[config.mk]
export PLATFORM = ihp-sg13g2
export DESIGN_NAME = hc595_driver_flat
export DESIGN_NICKNAME = d
export VERILOG_FILES = /design/src/rtl/hc595_driver_if.sv /design/src/rtl/hc595_driver.sv /design/src/flat_wrapper.sv
export SDC_FILE = /design/constraint.sdc
export NUM_CORES = 1
export LEC_CHECK = 0
export BUFFER_PORTS_ARGS = -buffer_cell sg13g2_buf_4
export CAP_MARGIN = 20
export CORE_ASPECT_RATIO = 1.2
export CORE_UTILIZATION = 51
export CTS_CLUSTER_DIAMETER = 100
export DETAILED_ROUTE_END_ITERATION = 8
export PLACE_DENSITY = 0.77
export SYNTH_ARGS = -nofsm -noshare
export SYNTH_HDL_FRONTEND = slang
export SYNTH_SLANG_ARGS = --single-unit
[constraint.sdc]
create_clock -name clk -period 1.1 [get_ports clk]
set_input_delay 0.055 -clock clk [delete_from_list [all_inputs] [get_ports clk]]
set_output_delay 0.055 -clock clk [all_outputs]
set_load 0.005 [all_outputs]
[src/rtl/hc595_driver_if.sv]
// Upstream word/clear handshake between the system logic and hc595_driver.
// master = word producer, slave = the driver.
interface hc595_driver_if #(
  parameter int unsigned NBYTES = 1
);
  localparam int unsigned W = 8 * NBYTES;

  logic [W-1:0] din;
  logic         din_valid;
  logic         din_ready;
  logic         clr_req;
  logic         busy;
  logic         done;

  modport master (
    output din, din_valid, clr_req,
    input  din_ready, busy, done
  );

  modport slave (
    input  din, din_valid, clr_req,
    output din_ready, busy, done
  );
endinterface

[src/rtl/hc595_driver.sv]
// Serialises a parallel word MSB-first into a chain of 74HC595 devices and latches it.
// Optional macro HC595_DRV_BLANK_EN blanks the chain outputs (g_n=1) while busy.
module hc595_driver #(
  parameter int unsigned NBYTES = 1,
  parameter int unsigned DIV    = 2
) (
  input  logic             clk,
  input  logic             rst_n,
  hc595_driver_if.slave    bus,
  output logic             si,
  output logic             sck,
  output logic             rck,
  output logic             sclr_n,
  output logic             g_n
);

  localparam int unsigned W  = 8 * NBYTES;
  localparam int unsigned BW = $clog2(W);
  localparam int unsigned CW = 8;

  typedef enum logic [2:0] {
    IDLE,
    SHIFT_LO,
    SHIFT_HI,
    LATCH_LO,
    LATCH_HI,
    CLEAR
  } state_t;

  state_t         state, state_nxt;
  logic [CW-1:0]  cnt, cnt_nxt;
  logic [BW-1:0]  bit_cnt, bit_cnt_nxt;
  logic [W-1:0]   sreg, sreg_nxt;
  logic           latched, latched_nxt;
  logic           si_nxt, sck_nxt, rck_nxt, sclr_n_nxt, g_n_nxt;
  logic           done_nxt, busy_nxt, ready_nxt;
  logic           phase_end;

  assign phase_end = (cnt == CW'(DIV - 1));

  // Next-state and next-output decode; every chain pin is a registered copy of it.
  always_comb begin
    state_nxt   = state;
    sreg_nxt    = sreg;
    bit_cnt_nxt = bit_cnt;
    latched_nxt = latched;
    done_nxt    = 1'b0;

    unique case (state)
      IDLE: begin
        if (bus.clr_req) begin
          state_nxt = CLEAR;
        end else if (bus.din_valid) begin
          state_nxt   = SHIFT_LO;
          sreg_nxt    = bus.din;
          bit_cnt_nxt = '0;
        end
      end
      SHIFT_LO: begin
        if (phase_end) state_nxt = SHIFT_HI;
      end
      SHIFT_HI: begin
        if (phase_end) begin
          if (bit_cnt == BW'(W - 1)) begin
            state_nxt = LATCH_LO;
          end else begin
            state_nxt   = SHIFT_LO;
            bit_cnt_nxt = bit_cnt + BW'(1);
            sreg_nxt    = {sreg[W-2:0], 1'b0};
          end
        end
      end
      LATCH_LO: begin
        if (phase_end) state_nxt = LATCH_HI;
      end
      LATCH_HI: begin
        if (phase_end) begin
          state_nxt   = IDLE;
          done_nxt    = 1'b1;
          latched_nxt = 1'b1;
        end
      end
      CLEAR: begin
        if (phase_end) state_nxt = LATCH_LO;
      end
      default: state_nxt = IDLE;
    endcase

    // Divider restarts on every phase change so each phase lasts exactly DIV cycles.
    cnt_nxt = ((state_nxt != state) || (state == IDLE)) ? '0 : cnt + CW'(1);

    // si tracks the shift register MSB, which only moves while sck is low.
    si_nxt     = sreg_nxt[W-1];
    sck_nxt    = (state_nxt == SHIFT_HI);
    rck_nxt    = (state_nxt == LATCH_HI);
    sclr_n_nxt = (state_nxt != CLEAR);
    busy_nxt   = (state_nxt != IDLE);
    ready_nxt  = (state_nxt == IDLE);
`ifdef HC595_DRV_BLANK_EN
    g_n_nxt    = busy_nxt | ~latched_nxt;
`else
    g_n_nxt    = ~latched_nxt;
`endif
  end

  // State and registered outputs.
  always_ff @(posedge clk) begin
    if (!rst_n) begin
      state         <= IDLE;
      cnt           <= '0;
      bit_cnt       <= '0;
      sreg          <= '0;
      latched       <= 1'b0;
      si            <= 1'b0;
      sck           <= 1'b0;
      rck           <= 1'b0;
      sclr_n        <= 1'b0;
      g_n           <= 1'b1;
      bus.done      <= 1'b0;
      bus.busy      <= 1'b0;
      bus.din_ready <= 1'b1;
    end else begin
      state         <= state_nxt;
      cnt           <= cnt_nxt;
      bit_cnt       <= bit_cnt_nxt;
      sreg          <= sreg_nxt;
      latched       <= latched_nxt;
      si            <= si_nxt;
      sck           <= sck_nxt;
      rck           <= rck_nxt;
      sclr_n        <= sclr_n_nxt;
      g_n           <= g_n_nxt;
      bus.done      <= done_nxt;
      bus.busy      <= busy_nxt;
      bus.din_ready <= ready_nxt;
    end
  end

endmodule

[src/flat_wrapper.sv]
// flat-port wrapper written by rule: the top's interface ports become plain ports
module hc595_driver_flat 
#(
  parameter int unsigned NBYTES = 1,
  parameter int unsigned DIV    = 2
)
  (clk, rst_n, si, sck, rck, sclr_n, g_n, bus_din, bus_din_valid, bus_clr_req, bus_din_ready, bus_busy, bus_done);
  hc595_driver_if #(.NBYTES(NBYTES)) bus_i ();
  input  logic clk;
  input  logic rst_n;
  output logic si;
  output logic sck;
  output logic rck;
  output logic sclr_n;
  output logic g_n;
  input wire logic [$bits(bus_i.din)-1:0] bus_din;
  input wire logic [$bits(bus_i.din_valid)-1:0] bus_din_valid;
  input wire logic [$bits(bus_i.clr_req)-1:0] bus_clr_req;
  output wire logic [$bits(bus_i.din_ready)-1:0] bus_din_ready;
  output wire logic [$bits(bus_i.busy)-1:0] bus_busy;
  output wire logic [$bits(bus_i.done)-1:0] bus_done;
  assign bus_i.din = bus_din;
  assign bus_i.din_valid = bus_din_valid;
  assign bus_i.clr_req = bus_clr_req;
  assign bus_din_ready = bus_i.din_ready;
  assign bus_busy = bus_i.busy;
  assign bus_done = bus_i.done;
  hc595_driver #(.NBYTES(NBYTES), .DIV(DIV)) u_core (.clk(clk), .rst_n(rst_n), .bus(bus_i), .si(si), .sck(sck), .rck(rck), .sclr_n(sclr_n), .g_n(g_n));
endmodule
[ihp-sg13g2_excerpts/config.mk]
# Excerpt of ihp-sg13g2/config.mk
# The design's config.mk overrides what is set with ?=.
export DONT_USE_CELLS += \
sg13g2_lgcp_1 \
sg13g2_sighold \
sg13g2_slgcp_1 \
sg13g2_dfrbp_2
export CORE_MARGIN ?= 17.5
export PLACE_DENSITY ?= 0.65
export MIN_ROUTING_LAYER    ?= Metal2
export MAX_ROUTING_LAYER    ?= Metal5
[ihp-sg13g2_excerpts/tech.lef]
# Excerpt of ihp-sg13g2/lef/sg13g2_tech.lef
LAYER Metal2
  TYPE ROUTING ;
  DIRECTION VERTICAL ;
  PITCH 0.48 ;
  WIDTH 0.20 ;
END Metal2
LAYER Metal3
  TYPE ROUTING ;
  DIRECTION HORIZONTAL ;
  PITCH 0.42 ;
  WIDTH 0.20 ;
END Metal3
LAYER Metal4
  TYPE ROUTING ;
  DIRECTION VERTICAL ;
  PITCH 0.48 ;
  WIDTH 0.20 ;
END Metal4
LAYER Metal5
  TYPE ROUTING ;
  DIRECTION HORIZONTAL ;
  PITCH 0.42 ;
  WIDTH 0.20 ;
END Metal5
# Excerpt of ihp-sg13g2/lef/sg13g2_stdcell.lef
SITE CoreSite
  CLASS CORE ;
  SIZE 0.48 BY 3.78 ;
END CoreSite
[ihp-sg13g2_excerpts/setRC.tcl]
# Excerpt of ihp-sg13g2/setRC.tcl
# Resistance in kohm and capacitance in pF, per um of wire. Final timing uses extracted values instead.
set_layer_rc -layer Metal2 -resistance 2.53519E-03 -capacitance 1.69121E-04
set_layer_rc -layer Metal3 -resistance 1.54329E-03 -capacitance 1.82832E-04
set_layer_rc -layer Metal4 -resistance 6.31424E-04 -capacitance 1.66454E-04
set_layer_rc -layer Metal5 -resistance 6.84051E-04 -capacitance 8.57431E-05
set_wire_rc -signal -resistance 2.07259E-03 -capacitance 1.73072E-04
set_wire_rc -clock -resistance 2.48603E-03 -capacitance 1.44812E-04
[ihp-sg13g2_excerpts/cells.lib]
/* An excerpt, not the whole library; the values are those that the flow read. Cells: for some kinds
   of gate, the type with the most instances after synthesis. Some cells of the worst setup path
   after synthesis are included. Some of that path's arcs have their delay table, in full.
   Everything else is left out. */
/* ihp-sg13g2/lib/sg13g2_stdcell_typ_1p20V_25C.lib */
library (sg13g2_stdcell_typ_1p20V_25C) {
  delay_model : table_lookup;
  capacitive_load_unit (1,pf);
  leakage_power_unit : "1pW";
  time_unit : "1ns";
  voltage_unit : "1V";
  nom_temperature : 25;
  nom_voltage : 1.2;
  operating_conditions (sg13g2_stdcell_typ_1p20V_25C) {
    process : 1;
    temperature : 25;
    voltage : 1.2;
  }
  lu_table_template (TIMING_DELAY_7x7ds1) {
    variable_1 : input_net_transition;
    variable_2 : total_output_net_capacitance;
  }
  cell (sg13g2_a21oi_1) {
    area : 9.072;
    cell_leakage_power : 114.477;
    pin (Y) {
      direction : "output";
      function : "!((A1*A2)+B1)";
    }
    pin (A1) {
      direction : "input";
      capacitance : 0.00301392;
      rise_capacitance : 0.00298592;
      fall_capacitance : 0.00304192;
    }
    pin (A2) {
      direction : "input";
      capacitance : 0.00304949;
      rise_capacitance : 0.00309582;
      fall_capacitance : 0.00300316;
    }
    pin (B1) {
      direction : "input";
      capacitance : 0.00287829;
      rise_capacitance : 0.0029488;
      fall_capacitance : 0.00280779;
    }
  }
  cell (sg13g2_and4_1) {
    area : 14.5152;
    pin (X) {
      direction : "output";
      function : "(A*B*C*D)";
      timing () {
        related_pin : "A";
        timing_sense : positive_unate;
        timing_type : combinational;
        cell_rise (TIMING_DELAY_7x7ds1) {
          index_1 ("0.0186, 0.0966, 0.174, 0.3294, 0.6408, 1.263, 2.5074");
          index_2 ("0.001, 0.0234, 0.039, 0.0648, 0.108, 0.18, 0.3");
          values ( \
            "0.113783, 0.19665, 0.242218, 0.314731, 0.434768, 0.634549, 0.966897", \
            "0.14386, 0.227413, 0.2729, 0.345443, 0.465448, 0.665044, 0.997441", \
            "0.168425, 0.252895, 0.298685, 0.371451, 0.491633, 0.691146, 1.02355", \
            "0.205512, 0.291996, 0.338017, 0.410977, 0.531537, 0.730977, 1.06367", \
            "0.258575, 0.351427, 0.397371, 0.469836, 0.589715, 0.788515, 1.12142", \
            "0.332953, 0.439785, 0.486001, 0.559043, 0.678693, 0.87797, 1.20978", \
            "0.438103, 0.566954, 0.618976, 0.693217, 0.813993, 1.01386, 1.3455" \
          );
        }
      }
    }
    pin (A) {
      direction : "input";
      capacitance : 0.00236977;
      rise_capacitance : 0.0023564;
      fall_capacitance : 0.00238314;
    }
    pin (B) {
      direction : "input";
      capacitance : 0.00249579;
      rise_capacitance : 0.00253026;
      fall_capacitance : 0.00246131;
    }
    pin (C) {
      direction : "input";
      capacitance : 0.00249119;
      rise_capacitance : 0.00253497;
      fall_capacitance : 0.00244741;
    }
    pin (D) {
      direction : "input";
      capacitance : 0.00249915;
      rise_capacitance : 0.00255237;
      fall_capacitance : 0.00244592;
    }
  }
  cell (sg13g2_dfrbpq_1) {
    area : 48.9888;
    cell_leakage_power : 510.516;
    pin (Q) {
      direction : "output";
      function : "IQ";
      timing () {
        related_pin : "CLK";
        timing_sense : non_unate;
        timing_type : rising_edge;
        cell_fall (TIMING_DELAY_7x7ds1) {
          index_1 ("0.0186, 0.0966, 0.174, 0.3294, 0.6408, 1.263, 2.5074");
          index_2 ("0.001, 0.0234, 0.039, 0.0648, 0.108, 0.18, 0.3");
          values ( \
            "0.154285, 0.209118, 0.243731, 0.300859, 0.396453, 0.555453, 0.820278", \
            "0.191894, 0.246853, 0.281603, 0.338701, 0.434144, 0.593605, 0.857955", \
            "0.217177, 0.272107, 0.306819, 0.363899, 0.459339, 0.618299, 0.883161", \
            "0.253708, 0.308658, 0.343414, 0.400468, 0.495945, 0.654813, 0.919667", \
            "0.304544, 0.359502, 0.394272, 0.451322, 0.546755, 0.705678, 0.97054", \
            "0.373717, 0.428682, 0.463415, 0.520528, 0.615938, 0.774976, 1.03977", \
            "0.460282, 0.51517, 0.549932, 0.607023, 0.702482, 0.861511, 1.12629" \
          );
        }
      }
    }
    pin (CLK) {
      direction : "input";
      capacitance : 0.00276968;
      rise_capacitance : 0.00296935;
      fall_capacitance : 0.00253673;
    }
    pin (D) {
      direction : "input";
      capacitance : 0.00141962;
      rise_capacitance : 0.00140953;
      fall_capacitance : 0.00142972;
    }
    pin (RESET_B) {
      direction : "input";
      capacitance : 0.00508666;
      rise_capacitance : 0.00509659;
      fall_capacitance : 0.00507838;
    }
    ff (IQ,IQN) {
      clear : "RESET_B'";
      clocked_on : "CLK";
      next_state : "D";
    }
  }
  cell (sg13g2_mux2_1) {
    area : 18.144;
    cell_leakage_power : 246.339;
    pin (X) {
      direction : "output";
      function : "(!S*A0)+(S*A1)";
    }
    pin (A0) {
      direction : "input";
      capacitance : 0.00278055;
      rise_capacitance : 0.00282301;
      fall_capacitance : 0.00273808;
    }
    pin (A1) {
      direction : "input";
      capacitance : 0.00288461;
      rise_capacitance : 0.0029269;
      fall_capacitance : 0.00284232;
    }
    pin (S) {
      direction : "input";
      capacitance : 0.00505031;
      rise_capacitance : 0.00509659;
      fall_capacitance : 0.00500403;
    }
  }
  cell (sg13g2_nand3_1) {
    area : 9.072;
    cell_leakage_power : 87.1848;
    pin (Y) {
      direction : "output";
      function : "!(A*B*C)";
    }
    pin (A) {
      direction : "input";
      capacitance : 0.00287977;
      rise_capacitance : 0.00291574;
      fall_capacitance : 0.0028438;
    }
    pin (B) {
      direction : "input";
      capacitance : 0.00300949;
      rise_capacitance : 0.00311491;
      fall_capacitance : 0.00290407;
    }
    pin (C) {
      direction : "input";
      capacitance : 0.00297917;
      rise_capacitance : 0.00310025;
      fall_capacitance : 0.00285809;
    }
  }
  cell (sg13g2_nor3_1) {
    area : 9.072;
    cell_leakage_power : 95.0841;
    pin (Y) {
      direction : "output";
      function : "!(A+B+C)";
    }
    pin (A) {
      direction : "input";
      capacitance : 0.00301098;
      rise_capacitance : 0.00297013;
      fall_capacitance : 0.00305182;
    }
    pin (B) {
      direction : "input";
      capacitance : 0.00302226;
      rise_capacitance : 0.00301265;
      fall_capacitance : 0.00303188;
    }
    pin (C) {
      direction : "input";
      capacitance : 0.00289876;
      rise_capacitance : 0.00297618;
      fall_capacitance : 0.00282134;
    }
  }
}
---- After elaboration in Yosys (flattened, before gate mapping) ----
Index checks and enable logic that the tools add are counted.
word-level totals
  register bits ........................... 30
  input port bits ......................... 12
  output and inout bits ................... 8
  logic and storage cells ................. 62
cells by class
  add/subtract/negate cells ............... 2
  eq/ne operators ......................... 15
  muxes and demuxes ....................... 22
  bitwise gates (word level) .............. 2
  reductions and logical operators ........ 8
operator list
  cell                                                  number
  2-to-1 mux 3 bit                                      11
  2-to-1 mux 8 bit                                      4
  one-hot mux 3 bit (6 select lines)                    1
  one-hot mux 8 bit (2 select lines)                    1
  equality test 3 bit (second input constant)           4
  equality test 3 x 2 -> 1 bit (second input constant)  3
  adder 8 x 1 -> 8 bit (second input constant)          1
  equality test 8 x 1 -> 1 bit (second input constant)  1
  zero test 3 bit                                       2
  != test 2 bit (second input constant)                 3
  one-hot mux 3 bit (2 select lines)                    1
  AND reduction 5 bit                                   1
  adder 3 x 1 -> 3 bit (second input constant)          1
  equality test 3 x 1 -> 1 bit (second input constant)  1
  2-to-1 mux 1 bit                                      3
  != test 3 bit                                         1
  != test 3 bit (second input constant)                 1
  nonzero test 3 bit                                    1
  2-to-1 mux 2 bit                                      1
  != test 2 x 1 -> 1 bit (second input constant)        1
  inverter 1 bit                                        2
  AND reduction 2 bit                                   1
  nonzero test 2 bit                                    1
  OR reduction 2 bit                                    1
  logical OR 1 bit                                      1

---- Longest topological paths before layout ----
  depth in word-level cells ............... 7
  depth in mapped cells ................... 7
  depth with buffers taken out ............ 5

---- Worst setup path before layout ----
Ideal clock, no wire load.
  path kind ............................... reg-to-reg
  start ................................... register u_core.cnt[4]
  end ..................................... register u_core.rck
  library setup time ...................... 0.120 ns
  data arrival time ....................... 1.069 ns
  required time ........................... 0.980 ns
  path slack .............................. -0.089 ns
  stages on the path, launching flop included .. 6
  path buffers ............................ 0
  clock period less this slack ............ 1.189 ns
  cells stage by stage .................... dfrbpq_1 -> or4_1 -> nor4_2 -> mux2_1 -> a21oi_1 -> and4_1
on the way
  cells in the longest elaborated chain, start to end .. 4
  elaborated cells on any way between the ends .. 8
  classes of those cells .................. eq/ne (2); mux (6)
RTL lines
  element                                     line                 source
  from (decl)                                 hc595_driver.sv:31   logic [CW-1:0] cnt, cnt_nxt;
  from (signal assigned)                      hc595_driver.sv:124  cnt <= cnt_nxt;
  equality test 8 x 1 -> 1 bit *              hc595_driver.sv:39   assign phase_end = (cnt == CW'(DIV - 1));
  2-to-1 mux 3 bit, on equally long branches  n/a
  one-hot mux 3 bit (6 select lines) *        hc595_driver.sv:49   unique case (state)
  equality test 3 bit *                       hc595_driver.sv:95   rck_nxt = (state_nxt == LATCH_HI);
  to (signal assigned)                        hc595_driver.sv:130  rck <= rck_nxt;
  to (decl)                                   hc595_driver.sv:12   output logic rck,
Every way passes the cells marked *; elsewhere a longest branch is shown, timed or not.
A chain may end at the register's enable or synchronous reset.

---- Final worst setup path ----
  start ................................... register u_core.cnt[2]
  end ..................................... register u_core.rck
Same word-level chain as after synthesis.

---- Use of the excerpt's cells after synthesis ----
instances and area
  cell type                      number  area (µm²)
  dfrbpq_1                       30      1469.7
  nor3_1                         18      163.3
  a21oi_1                        14      127.0
  nand3_1                        9       81.6
  mux2_1                         8       145.2
  and4_1                         1       14.5
  types not in the excerpt (22)  78      742.0
  total                          158     2743.3

---- Cell delays on the worst setup path before layout ----
Ideal clock, no wire load.
launch
  path kind ............................... reg-to-reg
  launch clock arrival .................... 0.0000 ns
arc by arc
  cell type  timing arc  edges         input slew (ns)  fanout  load (pF)  arc delay (ns)  output arrival (ns)
  dfrbpq_1   CLK -> Q    rise -> fall  0.0000           5       0.0166     0.1834          0.1834
  or4_1      B -> X      fall -> fall  0.0592           2       0.0076     0.2209          0.4043
  nor4_2     D -> Y      fall -> rise  0.0569           6       0.0207     0.1939          0.5982
  mux2_1     S -> X      rise -> fall  0.2336           1       0.0030     0.2109          0.8090
  a21oi_1    A2 -> Y     fall -> rise  0.0360           4       0.0094     0.1110          0.9200
  and4_1     A -> X      rise -> rise  0.1086           1       0.0014     0.1492          1.0692
end of the path
  data arrival time ....................... 1.0692 ns
  required time ........................... 0.9798 ns
  path slack .............................. -0.0894 ns

==> results.md <==
Yosys:
- After synthesis the cells add up to around 2700 sq um.
- Of the synthesized area, sequential elements account for 53.57%.
- In this run the biggest area consumer among cell types represents around 54% of the synthesized area.
- Synthesis produced between 150 and 200 cells.
- Yosys attributes the largest share of cell area to sg13g2_dfrbpq_1 (54%), sg13g2_nor3_1 (6.0%), sg13g2_mux2_1 (5.3%), sg13g2_a21oi_1 (4.6%), sg13g2_nor2_1 (3.7%).
- In the synthesized netlist the dominant register cell turns out to be sg13g2_dfrbpq_1.
- For this run, the number of Yosys warnings is 1.
- In this run the mean area of a mapped cell was around 17 sq um.
- The count of state elements after synthesis is 30.
- The largest area contributor in the synthesized netlist is sg13g2_dfrbpq_1.
- The netlist uses 28 different library cells.

Floorplan:
- Once the floorplan was initialized, standard cells occupied 54.78% of the core.
- After floorplanning, the core was divided into 20 placement rows.
- The width of the chip is between 100 and 150 um.
- The y dimension of the die is about 120 um.
- The overall die area is around 12,000 sq um.
- During I/O placement, the number of pins put on the boundary was 20.
- The number of tap instances is 0.
- In this run the standard cell core region covers approximately 5000 sq um.

STA:
- For the pin with the worst max-slew slack, the measured transition is around 0.3 ns.
- The max-fanout violation count came to 0.
- The time the final worst path needs with I/O delays and setup is 1.203 ns.
- The count of final max-slew check failures is 0.
- Once routing completed, OpenROAD measured the worst setup slack at -0.1031 ns.
- The relative slew slack is 88.05%.
- The setup violation total in the final timing report is 18.
- The worst clock skew is 0.004083 ns.
- Setup repair after global routing could not meet its margin everywhere.
- The final-report hold violation count came to 0.
- The final critical path takes up 109.4% of the cycle.
- The upper clock frequency limit is about 0.83 GHz.

Setup path:
- The data arrival at the endpoint of the critical path is between 1 and 1.5 ns.
- The required arrival time at the worst endpoint is approximately 1.2 ns.
- The critical path class is flop to flop.
- The signal on the critical path passes through or4_1, nor4_2, buf_2, mux2_1, a21oi_2, and4_1.
- In this run the worst path has a maximum fanout of 6.
- The stage delay of the slowest cell on the critical path is ~0.22 ns.
- The critical path capture point type is a flop.
- The cell with the largest stage delay on the worst path is sg13g2_or4_1.
- The family with the most delay on the worst path is simple AND/OR/NAND/NOR gates.
- The worst setup path is launched from a flop.
- Together, buffers and inverters on the worst path number 1.

CTS:
- The maximum buffer depth of the clock tree is 2.
- The root buffer cell chosen for the clock tree is sg13g2_buf_4.
- Counting every sink on the clock net gives 30.
- The clock edge transition at the registers on the reported setup and hold paths is 0.04 ns.
- The clock latency at the later pin of the worst-skew pair is around 0.21 ns.
- The number of clock buffers added by TritonCTS is 9.
- The H-tree level count is 3.
- The CTS tree is done.

GRT:
- The number of global-route vias before repair is between 1,000 and 1,500.
- Global routing used under 10% of the available tracks.
- The first global-routing pass estimated slightly below 8 mm of wire.
- Entering global routing, the biggest net connects 9 pins.
- The overflow left after global routing is 0.
- The number of antenna violations at the first check in global routing is 0.

Drt:
- The total number of vias is between 1,000 and 1,500.
- The first-pass iteration count of the detailed router is 4.
- The routed via count divided by cell count is approximately 5.4.
- The number of antenna-violating nets in the routed design is 0.
- The routed design has approximately 4.8 mm of wire.
- The average wire per standard cell is approximately 20 um.
- The remaining design rule violation count is 0.
- The initial DRC count is 100.

Layout:
- The layout overhead on the synthesized area is 36.31%.
- The library cells used most frequently in the layout, excluding fill and tap cells, are sg13g2_buf_4 (30), sg13g2_tiehi (30), sg13g2_buf_1 (28), sg13g2_dfrbpq_1 (28).
- The post-route netlist has about a quarter of its cells at a drive strength greater than 1.
- The net count of the finished layout is ~260.
- The share of the core filled with cells in the final layout is about three quarters.
- The filler cells instantiated in the layout total approximately 230.
- The repair_antennas step left the layout with diodes totalling 0.

Placed design:
- The count of input and output buffers is 19.
- The pre-CTS setup slack is -0.08757 ns.
- Detailed placement ended at an HPWL of about 3.6 mm.
- The congestion estimate from routability-driven global placement came to about 0.50.

Pwr:
- In this run switching power makes up between 10% and 20% of total power.
- The total internal power is 2.114 mW.
- The leakage power figure is 101.7 nW.
- For this design the ratio of total power to cell area is around 700 nW/um^2.
- The power share of the combinational group is between 10% and 20%.
- The peak supply drop is 8.656 mV.
- The sequential group share of total power is between 60% and 70%.
- For this design the total switching power over the nets is about 0.48 mW.
- The proportion of power drawn by the clock network is between 20% and 30%.

Worst hold path:
- In this run the worst hold path is classified as input port to flop.

Run status:
- The checks that failed: negative setup slack.
- The run finished, with violations left.

Job:
- Across the run, the number of max-cap violations was 0.
flip-flops by register name (all words and copies together), names as in the netlist:
signal	flops
u_core.cnt	8
u_core.sreg	8
u_core.bit_cnt	3
u_core.state	3
u_core.bus.busy	1
u_core.bus.din_ready	1
u_core.bus.done	1
u_core.g_n	1
u_core.latched	1
u_core.rck	1
u_core.sck	1
u_core.sclr_n	1
power by group through the flow:
stage                     combinational [mW]  sequential [mW]  clock [mW]
after floorplan                        0.248             1.63           0
after global placement                 0.371             1.64           0
after detailed placement               0.379             1.65           0
after CTS                              0.394             1.63       0.559
after global routing                   0.454             1.64       0.614
final                                  0.413             1.63       0.547
per-layer routing:
layer	up-vias	GRT usage [%]	routed length [um]
Metal1	713	-	-
Metal2	565	16.30	2672
Metal3	40	8.603	1906
Metal4	0	0	248
Metal5	-	0	0
worst reg2reg max path, stage by stage (launching register included):
cell and delay, ns:
sg13g2_dfrbpq_2 0.19, sg13g2_or4_1 0.22, sg13g2_nor4_2 0.12, sg13g2_buf_2 0.13, sg13g2_mux2_1 0.18, sg13g2_a21oi_2 0.09, sg13g2_and4_1 0.15
through the flow:
stage | setup TNS [ns] | cell area [sq um] | hold slack, ns | std cells | power, mW
after floorplan | -0.2211 | 3017 | 0.1689 | 187 | 1.882
after global placement | -0.4347 | 3418 | 0.2238 | 222 | 2.015
after detailed placement | -0.8539 | 3418 | 0.2297 | 222 | 2.025
after CTS | -0.3692 | 3642 | 0.004426 | 238 | 2.584
after global routing | -2.556 | 3739 | 0.02560 | 245 | 2.709
final | -0.8746 | 3739 | 0.03968 | 245 | 2.594
cells by family after synthesis:
kind of cell | share of synthesized area [%]
buf+inv | 4.762
simple gates | 24.21
flops | 53.57
mux | 5.291
other cells | 0.2646
compound gates | 8.726
xor+xnor | 3.175
synthesized netlist by cell type (5+ instances only):
cell type	number
sg13g2_dfrbpq_1	30
sg13g2_nor3_1	18
sg13g2_a21oi_1	14
sg13g2_nor2_1	14
sg13g2_nand3_1	9
sg13g2_mux2_1	8
sg13g2_nand2_1	8
sg13g2_inv_1	7
sg13g2_and2_1	6
sg13g2_o21ai_1	6
sg13g2_buf_1	5
sg13g2_nor2b_1	5
area by class of cell:
class                   count  area, sq um  area share, %
clock buffers               9        130.6          3.493
clock inverters             2        10.89         0.2911
inverters                   7        38.10          1.019
multi-input cells         111         1261          33.72
flip-flops and latches     30         1473          39.40
tie cells                  30        217.7          5.822
repair buffers             56        607.8          16.25
repair_timing:
item / 4_1_cts / 5_1_grt
gates resized for setup: 8 / 10
pin swaps: 15 / 19
hold buffers: 0 / 1
setup buffers: 6 / 9
hold endpoints to repair: 0 / 1
endpoints found under the setup margin: 26 / 29
path summary, 6_finish.rpt:
| check | from | end | slack [ns] | depth (start not counted) |
|---|---|---|---|---|
| max | u_core.cnt[2] | u_core.rck | -0.10 | 6 |
| min | bus_din[0] | u_core.sreg[0] | 0.04 | 3 |
| max reg2reg | u_core.cnt[2] | u_core.rck | -0.10 | 6 |
| min reg2reg | u_core.bit_cnt[2] | u_core.bit_cnt[2] | 0.29 | 2 |
Note: power is estimated with default switching activity, not from simulation.
